**src/rtl/lsu_pkg.sv**
```systemverilog
// Shared definitions for the load/store unit: funct3 encodings, FSM state
// encoding and the access-size helper.
package lsu_pkg;

  localparam logic [2:0] F3_B  = 3'b000;
  localparam logic [2:0] F3_H  = 3'b001;
  localparam logic [2:0] F3_W  = 3'b010;
  localparam logic [2:0] F3_D  = 3'b011;
  localparam logic [2:0] F3_BU = 3'b100;
  localparam logic [2:0] F3_HU = 3'b101;
  localparam logic [2:0] F3_WU = 3'b110;

  typedef logic [1:0] lsu_state_t;

  localparam lsu_state_t ST_IDLE = 2'd0;
  localparam lsu_state_t ST_RD   = 2'd1;
  localparam lsu_state_t ST_WR   = 2'd2;
  localparam lsu_state_t ST_RESP = 2'd3;

  // Access size in bytes; 111 falls into the doubleword slot and is faulted elsewhere.
  function automatic logic [3:0] size_bytes(input logic [2:0] funct3);
    case (funct3[1:0])
      2'b00:   return 4'd1;
      2'b01:   return 4'd2;
      2'b10:   return 4'd4;
      default: return 4'd8;
    endcase
  endfunction

endpackage

```
**src/rtl/lsu_align.sv**
```systemverilog
// Combinational data steering: sub-word store merge into the read doubleword
// and sign/zero extension of load results.
module lsu_align
  import lsu_pkg::*;
#(
  parameter int XLEN = 64
) (
  input  logic [2:0]      funct3,
  input  logic [XLEN-1:0] wdata,
  input  logic [XLEN-1:0] rdata,
  output logic [XLEN-1:0] merged,
  output logic [XLEN-1:0] extended
);

  function automatic logic [XLEN-1:0] extend(input logic [2:0] f3,
                                             input logic [XLEN-1:0] d);
    case (f3)
      F3_B:    return {{(XLEN-8){d[7]}}, d[7:0]};
      F3_H:    return {{(XLEN-16){d[15]}}, d[15:0]};
      F3_W:    return {{(XLEN-32){d[31]}}, d[31:0]};
      F3_BU:   return {{(XLEN-8){1'b0}}, d[7:0]};
      F3_HU:   return {{(XLEN-16){1'b0}}, d[15:0]};
      F3_WU:   return {{(XLEN-32){1'b0}}, d[31:0]};
      default: return d;
    endcase
  endfunction

  logic [3:0] nbytes;

  // Low N bytes come from the store data; a doubleword store takes all of wdata.
  always_comb begin
    nbytes = size_bytes(funct3);
    merged = rdata;
    for (int k = 0; k < XLEN/8; k++) begin
      if (k < int'(nbytes)) merged[8*k +: 8] = wdata[8*k +: 8];
    end
  end

  assign extended = extend(funct3, rdata);

endmodule

```
**src/rtl/load_store_unit.sv**
```systemverilog
// MEM-stage initiator for the 64-bit byte-addressed data memory. One request
// at a time; sub-word stores are performed as read-modify-write.
module load_store_unit
  import lsu_pkg::*;
#(
  parameter int MEM_BYTES = 512,
  parameter int XLEN      = 64
) (
  input  logic            clk,
  input  logic            reset,
  input  logic            req_valid,
  output logic            req_ready,
  input  logic            req_we,
  input  logic [2:0]      req_funct3,
  input  logic [XLEN-1:0] req_addr,
  input  logic [XLEN-1:0] req_wdata,
  output logic            resp_valid,
  output logic [XLEN-1:0] resp_rdata,
  output logic            resp_err,
  output logic [XLEN-1:0] Mem_Addr,
  output logic [XLEN-1:0] Write_Data,
  output logic            MemWrite,
  output logic            MemRead,
  input  logic [XLEN-1:0] Read_Data
);

  lsu_state_t      state, state_nxt;
  logic [XLEN-1:0] addr_q, wdata_q, rdata_q;
  logic [2:0]      funct3_q;
  logic            we_q, err_q;
  logic            accept, fault;
  logic [2:0]      align_mask;
  logic [XLEN-1:0] merged, extended;

  assign accept     = req_valid && req_ready;
  assign align_mask = 3'(size_bytes(req_funct3) - 4'd1);

  always_comb begin
    fault = (req_funct3 == 3'b111)
         || (req_we && req_funct3[2])
         || ((req_addr[2:0] & align_mask) != 3'd0)
         || (req_addr > XLEN'(MEM_BYTES - 8));
  end

  always_comb begin
    state_nxt = state;
    case (state)
      ST_IDLE: begin
        if (accept) begin
          if (fault)                                state_nxt = ST_RESP;
          else if (req_we && req_funct3 == F3_D)    state_nxt = ST_WR;
          else                                      state_nxt = ST_RD;
        end
      end
      ST_RD:   state_nxt = we_q ? ST_WR : ST_RESP;
      ST_WR:   state_nxt = ST_RESP;
      default: state_nxt = ST_IDLE;
    endcase
  end

  // Control state: reset returns to IDLE at once, which drops MemWrite mid-cycle.
  always_ff @(posedge clk or posedge reset) begin
    if (reset) begin
      state <= ST_IDLE;
      err_q <= 1'b0;
    end else begin
      state <= state_nxt;
      if (accept) err_q <= fault;
    end
  end

  // Request and read-data capture; outputs are gated by state so no reset is needed.
  always_ff @(posedge clk) begin
    if (accept) begin
      addr_q   <= req_addr;
      wdata_q  <= req_wdata;
      funct3_q <= req_funct3;
      we_q     <= req_we;
    end
    if (state == ST_RD) rdata_q <= Read_Data;
  end

  lsu_align #(.XLEN(XLEN)) u_align (
    .funct3   (funct3_q),
    .wdata    (wdata_q),
    .rdata    (rdata_q),
    .merged   (merged),
    .extended (extended)
  );

  assign req_ready  = (state == ST_IDLE) && !reset;
  assign MemRead    = (state == ST_RD);
  assign MemWrite   = (state == ST_WR);
  assign Mem_Addr   = (state == ST_RD || state == ST_WR) ? addr_q : '0;
  assign Write_Data = (state == ST_WR) ? merged : '0;

  assign resp_valid = (state == ST_RESP);
  assign resp_err   = (state == ST_RESP) && err_q;
  assign resp_rdata = (state == ST_RESP && !err_q && !we_q) ? extended : '0;

endmodule

```
**config.mk**
```make
export PLATFORM = asap7
export DESIGN_NAME = load_store_unit
export DESIGN_NICKNAME = d
export VERILOG_FILES = /design/src/rtl/lsu_pkg.sv /design/src/rtl/lsu_align.sv /design/src/rtl/load_store_unit.sv
export SDC_FILE = /design/constraint.sdc
export NUM_CORES = 1
export LEC_CHECK = 0
export BUFFER_PORTS_ARGS = -buffer_cell BUFx2_ASAP7_75t_R
export CORE_ASPECT_RATIO = 0.6
export CORE_MARGIN = 1
export CORE_UTILIZATION = 45
export CORNER = TC
export CTS_CLUSTER_SIZE = 14
export DETAILED_ROUTE_END_ITERATION = 10
export PLACE_DENSITY = 0.83
export SYNTH_ARGS = -nofsm -noshare
export SYNTH_HDL_FRONTEND = slang
export SYNTH_HIERARCHICAL = 1
export SYNTH_MINIMUM_KEEP_SIZE = 0
export SYNTH_SLANG_ARGS = --single-unit
```
**constraint.sdc**
```tcl
# times in ps, capacitances in fF
create_clock -name clk -period 295 [get_ports clk]
set_clock_uncertainty 15 [all_clocks]
set_input_delay 14.75 -clock clk [delete_from_list [all_inputs] [get_ports clk]]
set_output_delay 14.75 -clock clk [all_outputs]
set_load 1 [all_outputs]
```
==> results by group, run 1 <==
Run status
  – Status: finished with violations
  – Failing checks: setup timing

CTS
  – CTS tree: built
  – Clock root buffer: BUFx8
  – Clock tree buffer depth: 2
  – Clock slew at reported path FFs: around 19 ps
  – CTS buffer count: 17
  – Worst-Skew Late Latency: just over 80 ps
  – CTS sink cnt: ~200
  – H-tree Lvls: 4

Yosys
  – Synth warn: 33
  – Mean Syn Cell Area: 0.118 sq um
  – Seq cells post-synth: 199
  – Asr flop ratio synth: 0.0151
  – Seq/Total Area, Yosys: 0.378
  – Ys flop type: DFFHQNx1
  – Synth cell types: 29
  – Simple logic cell fraction of the synthesized area: 0.297
  – Post-synthesis xor/xnor area fraction: 0
  – Synthesized area: ~150 sq um
  – Mapped Cells: about 1300
  – Compound-Gate Fraction of Synth Area: 0.217
  – Largest family of logic cells by synthesized area: simple AND/OR/NAND/NOR gates
  – Adder-cell share of the synthesized area: 0

Timing
  – Worst hold slack: roughly 2.3 ps
  – Max Slew Vio Count: 0
  – Finish-stage setup viols: 346
  – Maximum clock rate: about 2800 MHz
  – Part of the cycle the worst path needs: 1.22
  – TNS Setup: -13500 ps
  – Worst slew pin tran: around 170 ps
  – Fin crit period: 359 ps
  – Final WS setup: -63.7 ps
  – Slew margin rel.: 0.482
  – Fin. Hold Viols: 0
  – RSZ-0062 raised after global routing: true

Finish
  – Most frequent cells in the layout: BUFx2, AO21x1, DFFHQNx1
  – Area Overhead vs Synth: 75.1%
  – Layout cell share with drive strength beyond 1: 0.622
  – Most common cell after layout, fill and taps aside: BUFx2
  – Filler cells: approximately 1100
  – Antenna Cells: 0
  – # nets final: 2654
  – Layout Cells excl Fill: between 2000 and 3000

Place
  – GPL Wtd Cong: roughly 0.57
  – Dpl ws: roughly 13 ps
  – Port Buffers: between 300 and 400
  – HPWL Detailed: 3320 um
  – Placed Cells: ~1700

Worst setup path
  – Crit-path slowest cell: BUFx4
  – Setup Crit Path Kind: reg -> out
  – Maximum fanout along the worst path: 24
  – Setup crit end kind: primary output
  – CP Cell Sequence: INVx3 -> NOR2x1 -> BUFx4 -> AO211x2 -> AND2x2 -> BUFx3
  – CP Launch Type: register
  – CP arrival: ~330 ps
  – CP peak stage delay: a little under 60 ps
  – WP data required: ~270 ps

Pwr
  – Static leakage: between 200 and 300 nW
  – Peak supply drop: ~9 mV
  – Power density over the cells: between 20000 and 30000 nW/um^2

Floorplanning
  – Initial core utilization: 0.460
  – Die area: 423 sq um
  – Die width: 25.9 um
  – Die Ht: approximately 16 um
  – Row count: 52
  – Area of the core: roughly 340 sq um
  – Num ports: around 400

Global route
  – Largest net degree at the start of global routing: 67
  – First-pass GRT wire length: 7900 um
  – Gr usage total: 0.148
  – Vias in the first global route: roughly 15000
  – Overflow after GRT: 0

Detailed routing
  – WL per Instance: between 2 and 3 um
  – Total Wirelength: around 7300 um
  – Detail Route Antenna Nets: 0
  – Vias post-DR: roughly 19000
  – Vias/cell: between 7 and 8
  – Pre-antenna DRT Iters: 4
  – DRC: 0
  – Iteration-0 DRC count of the detailed router: around 400

Worst hold path
  – HP Class: in -> reg

Flow run
  – Maxcap violations: 0
power breakdown:
group	internal (W)	switching, W	total [W]
clock network	0.000487	0.000391	0.000878
logic	0.00213	0.00188	0.00401
registers	0.00154	0.000346	0.00189
total	0.00416	0.00262	0.00678
cells in the mapped netlist (2+ instances only):
library cell,instances,share of area
BUFx12f,3,0.0051
OR4x1,12,0.0079
OA21x2,6,0.0040
AO21x1,261,0.15
AO211x2,32,0.048
DFFHQNx1,196,0.37
NAND2x1,5,0.0028
NOR2x2,2,0.0019
OR5x1,6,0.0045
BUFx2,118,0.056
DFFASRHQNx1,3,0.0074
OR3x1,3,0.0017
BUFx4f,3,0.0023
AO22x2,10,0.0094
AND3x1,196,0.11
INVx1,139,0.039
BUFx3,3,0.0017
BUFx6f,3,0.0028
OR2x2,2,0.0011
NOR2x1,197,0.11
AND2x2,91,0.052
AND4x1,2,0.0013
AO22x1,6,0.0051
final timing paths:
path                       cells past startpoint             end  slack, ps     startpoint
max                                            6  resp_rdata[52]        -64    funct3_q[1]
min                                            6     wdata_q[38]          2  req_wdata[38]
max reg2reg                                   11      addr_q[32]        -51       state[1]
min reg2reg                                    2     wdata_q[16]         51    wdata_q[16]
max in group asynchronous                      7           err_q        221          reset
min in group asynchronous                      7        state[0]         17          reset
stage by stage:
step           area (sq um)  utilization  power (W)
2_1_floorplan           154            -    0.00387
3_3_place_gp            182        0.543    0.00436
3_5_place_dp            182        0.543    0.00440
4_1_cts                 226        0.674    0.00590
5_1_grt                 270        0.806    0.00688
6_report                270        0.806    0.00678
timing repair:
item                                    in CTS  in global routing
setup buffers                               18                 30
resized for setup                          208                291
endpoints found under the setup margin     195                329
pin swaps                                   29                 71
endpoints found under the hold margin      202                194
hold buffers                               359                375
gates cloned                                13                 35
logic make-up (layout without fill, tap and decap cells):
family                 after synthesis  after routing
buffers and inverters              269           1428
flip-flops                         199            199
AO/OA/AOI/OAI                      318            318
other                                1              3
AND/OR/NAND/NOR                    518            520
state kept, by name, indices dropped and copies added, names as in the netlist:
signal,flops
state,2
addr_q,64
rdata_q,64
wdata_q,64
funct3_q,3
we_q,1
err_q,1
cell type report:
type	instances	area, sq um	area share
sequential	199	58.3	0.216
multi-input combinational	838	86.0	0.318
tap	104	3.03	0.0112
inverter	139	6.28	0.0233
clock inverter	12	1.82	0.00675
tie	3	0.131	0.000486
timing repair buffer	1257	108	0.401
clock buffer	20	6.30	0.0233
layer usage:
metal / vias to the layer above / wire length, um / track usage
M3: 2359 / 3670 / 0.304
M2: 9708 / 1960 / 0.313
M1: 6573 / - / -
M4: 578 / 1180 / 0.0497
M5: 10 / 517 / 0.0557
M6: 4 / 5 / 0
M7: - / 4 / 0
critical path, delay by kind of cell, from the launching register on:
kind                   cells  cell delay [ps]
buffers and inverters      3               96
DFF                        1               59
and+or+nand+nor            2               46
AOI/OAI and AO/OA          1               41
Note: power is estimated with default switching activity, not from simulation.
==> inputs of run 2 (changes only) <==
CORE_UTILIZATION = 50   (was 45)
PLACE_DENSITY = 0.89   (was 0.83)
RECOVER_POWER = 25   (was not set)
==> run 2 against run 1 <==
Effect of this change:
- the run still ends with setup timing unresolved
- maximum frequency rose by 0.33%
- sequential cell count unchanged
- combinational power decreased by 11%
- largest cell class unchanged
- non-clock buffer count down 49
==> results by group, run 2 (synthesis results as in run 1) <==
Flow run
  – Maxcap violations: 0

CTS
  – Clock slew at reported path FFs: around 15 ps
  – H-tree Lvls: 4
  – Worst-Skew Late Latency: approximately 78 ps
  – CTS sink cnt: ~200
  – CTS buffer count: 17
  – Clock root buffer: BUFx8
  – Clock tree buffer depth: 2
  – CTS tree: built

Worst setup path
  – Setup crit end kind: primary output
  – CP Launch Type: register
  – R2R setup slack: -43 ps
  – Setup Crit Path Kind: reg -> out
  – WP data required: 265 ps
  – Reg-to-reg startpoint: state[1]
  – Maximum fanout along the worst path: 14
  – R2R cell count: 9
  – RR Endpoint: addr_q[5]
  – Worst Setup SP: funct3_q[1]
  – CP arrival: 328 ps

Place
  – HPWL Detailed: roughly 3200 um
  – GPL Wtd Cong: around 0.6
  – Post-Place Cell Area: ~180 sq um
  – Port Buffers: slightly below 400
  – Dpl ws: -12.4 ps
  – Placed Cells: between 1500 and 2000

Timing
  – Fin. Hold Viols: 0
  – Finish-stage setup viols: 323
  – Fin crit period: about 360 ps
  – Worst slew pin tran: 147 ps
  – Max Slew Vio Count: 0
  – TNS Setup: -10526 ps
  – Maximum clock rate: 2800 MHz
  – Part of the cycle the worst path needs: 1.21
  – Final WS setup: -62.6 ps
  – Slew margin rel.: 0.540
  – RSZ-0062 raised after global routing: true

Worst hold path
  – HP Class: in -> reg
  – Hold path start: req_addr[9]
  – Hold depth: 5
  – Worst Hold End: addr_q[9]

Detailed routing
  – DRC: 0
  – Pre-antenna DRT Iters: 7
  – Vias post-DR: 18900
  – M2 WL: 1820 um
  – M3 WL: 3510 um
  – DR WL M4: 1130 um
  – Total Wirelength: approximately 7000 um
  – Detail Route Antenna Nets: 0
  – Iteration-0 DRC count of the detailed router: around 560
  – WL per Instance: between 2 and 3 um
  – Vias/cell: 7.49

Floorplanning
  – Num ports: about 400
  – Row count: 50
  – Initial core utilization: 0.505
  – Die Ht: 15.6 um
  – Die width: approximately 25 um
  – Die area: between 300 and 400 sq um
  – Area of the core: approximately 310 sq um

Finish
  – Reg area: 58.3 sq um
  – Most frequent cells in the layout: BUFx2, AO21x1, DFFHQNx1
  – Footprint of the multi-input gates: slightly above 80 sq um
  – Final instance area: 255 sq um
  – Most common cell after layout, fill and taps aside: BUFx2
  – Filler cells: 900
  – Area Overhead vs Synth: 65.4%
  – Layout Cells excl Fill: about 2500
  – Antenna Cells: 0
  – # nets final: 2604
  – Largest regs: addr_q: 64 flops, rdata_q: 64 flops, wdata_q: 64 flops
  – Layout cell share with drive strength beyond 1: 0.591

Run status
  – Status: finished with violations
  – Failing checks: setup timing

Global route
  – Largest net degree at the start of global routing: 64
  – Gr usage total: 0.163
  – First-pass GRT wire length: between 8000 and 9000 um
  – Vias in the first global route: 14900
  – Overflow after GRT: 0

Pwr
  – Peak supply drop: 10.5 mV
  – Power density over the cells: about 25000 nW/um^2
  – Static leakage: ~250 nW
==> run 2: cell types whose count changed in the layout (fill, tap and decap cells not counted), sizes merged <==
cell	change
AND2	-2
BUF	-45
INV	-4
NOR2	+1
==> run 2: worst max-delay path by stage <==
stage / depth (start not counted) / end
final: 7 / Write_Data[36]
after global routing: 4 / Write_Data[18]
after global placement: 6 / Mem_Addr[56]
after floorplan: 6 / wdata_q[9]
after CTS: 7 / resp_rdata[22]
after detailed placement: 6 / addr_q[5]
==> run 2: repair_timing <==
item | CTS | global route
hold endpoints to repair | 202 | 179
gates resized for setup | 172 | 64
setup buffers | 21 | 5
cloned | 11 | 8
setup endpoints to repair | 214 | 335
hold buffers | 357 | 367
pin swaps | 9 | 18
==> run 2: final cells by class <==
class                           instances  area share
Clock buffer                           24      0.0265
Clock inverter                          8     0.00503
Inverter                              139      0.0243
Multi-Input combinational cell        837       0.322
Sequential cell                       199       0.228
Tap cell                              100      0.0114
Tie cell                                3    0.000514
Timing Repair Buffer                 1208       0.382
==> run 2: layer usage <==
metal  part of all wire  global-route usage
M7              0.00057             0.00457
M6              0.00014                   0
M5                0.079              0.0633
M4                 0.16              0.0604
M3                 0.50               0.329
M2                 0.26               0.343
==> run 2: critical path, cell delays in order (launching register included) <==
cell	delay, ps
DFFHQNx1	56
INVx3	24
BUFx12f	26
BUFx6f	29
AND3x1	28
AO21x1	19
AND3x1	28
BUFx2	22
==> run 2: report_power, final <==
| part | total [W] | leakage, nW | switching, W | internal [W] |
|---|---|---|---|---|
| Combinational | 0.00357 | 190 | 0.00174 | 0.00183 |
| Clock | 0.000863 | 11.7 | 0.000362 | 0.000501 |
| Sequential | 0.00186 | 45.6 | 0.000311 | 0.00155 |
| Total | 0.00629 | 247 | 0.00241 | 0.00388 |
==> run 2: stage by stage <==
| step | utilization | hold WS [ps] | total power (W) |
|---|---|---|---|
| floorplan | - | -14.7 | 0.00387 |
| global placement | 0.594 | 8.67 | 0.00434 |
| detailed placement | 0.594 | 8.91 | 0.00437 |
| CTS | 0.737 | -49.6 | 0.00580 |
| global route | 0.835 | 1.24 | 0.00638 |
| finish | 0.835 | 3.71 | 0.00629 |
==> inputs of run 3 (changes only) <==
PLACE_DENSITY = 0.91   (was 0.89)
SYNTH_HIERARCHICAL = not set   (was 1)
SYNTH_MINIMUM_KEEP_SIZE = not set   (was 0)
==> run 3 against run 2 <==
Effect of this change:
- the flow finishes with violations (hold timing, setup timing)
- cell area decreased by 6.8%
- combinational power is 19% lower
- wire length is 6.4% lower
- setup slack got worse by 4.5 ps
- count of clock-buffer cells in the layout fell by 3
- maximum frequency shrank 1.2%
- worst hold slack lost 15 ps
- non-clock buffer count is 39 lower
- sequential share of layout area rose by 1.7 points
- global-route usage is 0.40 points lower
==> results by group, run 3 <==
Place
  – HPWL Detailed: 2840 um
  – Placed Cells: between 1500 and 2000
  – GPL Wtd Cong: approximately 0.62
  – Port Buffers: about 400

Floorplanning
  – Row count: 47
  – Num ports: 396
  – Die Ht: roughly 15 um
  – Die width: 23.4 um
  – Area of the core: 271 sq um
  – Die area: ~350 sq um
  – Initial core utilization: 0.509

Timing
  – Worst slew pin tran: about 140 ps
  – Finish-stage setup viols: roughly 360
  – Part of the cycle the worst path needs: 1.23
  – Slew margin rel.: 0.549
  – Worst hold slack: -11.1 ps
  – Final WS setup: -67.0 ps
  – RSZ-0062 raised after global routing: true
  – Fin. Hold Viols: 34
  – Max Slew Vio Count: 0
  – Fin crit period: 362 ps
  – Maximum clock rate: around 2800 MHz

Run status
  – Failing checks: hold timing, setup timing
  – Status: finished with violations

Global route
  – Gr usage total: 0.159
  – First-pass GRT wire length: between 7000 and 8000 um
  – Largest net degree at the start of global routing: between 60 and 70
  – Vias in the first global route: approximately 13000
  – Overflow after GRT: 0

Worst setup path
  – CP peak stage delay: ~63 ps
  – Setup Crit Path Kind: reg -> out
  – R2R cell count: 9
  – Maximum fanout along the worst path: 57
  – Crit-path slowest cell: DFFASRHQNx1
  – Cell mode on critical path: BUFx3
  – WP data required: about 270 ps
  – R2R setup slack: -40 ps
  – CP Cell Sequence: BUFx3 -> NAND2x2 -> INVx3 -> BUFx16f -> OA211x2 -> BUFx3
  – CP arrival: around 330 ps
  – RR Endpoint: addr_q[42]
  – Worst Setup SP: state[0]
  – Worst Setup EP: Write_Data[60]
  – Reg-to-reg startpoint: state[1]
  – CP Launch Type: register
  – Setup crit end kind: primary output

Pwr
  – Static leakage: approximately 230 nW
  – Power density over the cells: 24200 nW/um^2
  – Total power: about 0.0058 W
  – Peak supply drop: around 12 mV

CTS
  – CTS sink cnt: 199
  – CTS tree: built
  – CTS buffer count: 17
  – Clock tree buffer depth: 2
  – Clock root buffer: BUFx8
  – Worst-Skew Late Latency: 82 ps
  – Clock slew at reported path FFs: between 15 and 20 ps
  – H-tree Lvls: 4

Detailed routing
  – Iteration-0 DRC count of the detailed router: 450
  – Vias post-DR: roughly 17000
  – DRC: 0
  – Total Wirelength: approximately 6600 um
  – WL per Instance: roughly 2.8 um
  – Pre-antenna DRT Iters: 4
  – DR WL M4: about 1100 um
  – M3 WL: between 3000 and 4000 um
  – Vias/cell: about 7.4
  – Detail Route Antenna Nets: 0
  – M2 WL: approximately 1800 um

Yosys
  – Synth warn: 1
  – Seq/Total Area, Yosys: 0.422
  – Most numerous cell in the Yosys netlist: NOR2x1
  – Largest cells by area after synthesis: DFFHQNx1, NOR2x1, AO21x1, OA211x2, OA21x2
  – Mapped Cells: between 1000 and 1500
  – Post-synth top cells: NOR2x1, AO21x1, DFFHQNx1
  – Post-synth top area cell: DFFHQNx1
  – Top cell type's share of synthesized area: 0.414
  – Ys flop type: DFFHQNx1
  – Seq cells post-synth: ~200
  – Synth cell types: 27
  – Synthesized area: ~140 sq um
  – Asr flop ratio synth: 0.0151
  – Mean Syn Cell Area: around 0.12 sq um

Finish
  – # nets final: approximately 2400
  – Filler cells: 783
  – Layout Cells excl Fill: 2313
  – Area Overhead vs Synth: 72.2%
  – Most common cell after layout, fill and taps aside: BUFx2
  – Layout cell share with drive strength beyond 1: 0.615
  – Antenna Cells: 0
  – Reg area: between 50 and 60 sq um
  – Largest regs: addr_q: 64 flops, rdata_q: 64 flops, wdata_q: 64 flops
  – Most frequent cells in the layout: BUFx2, NOR2x1, AO21x1
  – Footprint of the multi-input gates: a little over 70 sq um
  – Final Util: 0.876

Worst hold path
  – HP Class: in -> reg

Flow run
  – Maxcap violations: 0
[run 3: critical path: cells and delay by family, from the launching register on]
family                 cells  cell delay (ps)
AND/OR/NAND/NOR            1               15
AO/OA/AOI/OAI              1               62
flip-flops                 1               63
buffers and inverters      4               88
[run 3: worst min-delay path by stage]
stage | endpoint | start | slack [ps] | cells after the start
floorplan | err_q | reset | -15 | 1
detailed placement | err_q | reset | 7 | 2
global route | wdata_q[24] | req_wdata[24] | -14 | 5
global placement | err_q | reset | 7 | 2
CTS | wdata_q[51] | req_wdata[51] | -49 | 3
finish | wdata_q[24] | req_wdata[24] | -11 | 5
[run 3: cell families after synthesis]
group / count (synthesis) / share of synthesized area
buffers and inverters: 159 / 0.0768
DFF: 199 / 0.422
AOI/OAI and AO/OA: 319 / 0.222
and+or+nand+nor: 431 / 0.278
other: 1 / 0.000317
[run 3: report_power, final]
group          internal [W]  switching [W]  leakage [nW]
Sequential          0.00155       0.000413          45.6
Clock              0.000522       0.000374          12.3
Combinational       0.00147        0.00142           174
[run 3: layout make-up]
type,count,area share
clock buffers,21,0.0287
clock inverters,10,0.00889
inverters,65,0.0122
multi-input cells,752,0.300
flip-flops and latches,199,0.245
well taps,94,0.0115
tie cells,3,0.000552
repair buffers,1169,0.392
[run 3: per-layer routing]
layer  share of wire  vias up  track usage
M6           0.00061        0            0
M5             0.079        6       0.0667
M1                 -     5857            -
M2              0.27     8593        0.344
M3              0.49     2201        0.305
M4              0.17      503       0.0645
M7                 0        -            0
[run 3: through the flow]
stage / cell area [sq um] / TNS, ps / worst slack, ps
finish: 238 / -11960 / -67.0
detailed placement: 166 / 0 / 5.17
global placement: 166 / 0 / 11.2
floorplan: 138 / 0 / 28.1
global route: 238 / -13481 / -61.4
CTS: 205 / -5945 / -37.7
[run 3: what timing repair did]
action                                  CTS  global route
gates cloned                             13             7
gates resized for setup                 164            75
hold buffers                            319           386
setup buffers                            13             9
pin swaps                                20            35
endpoints found under the setup margin  196           331
hold endpoints to repair                202           198
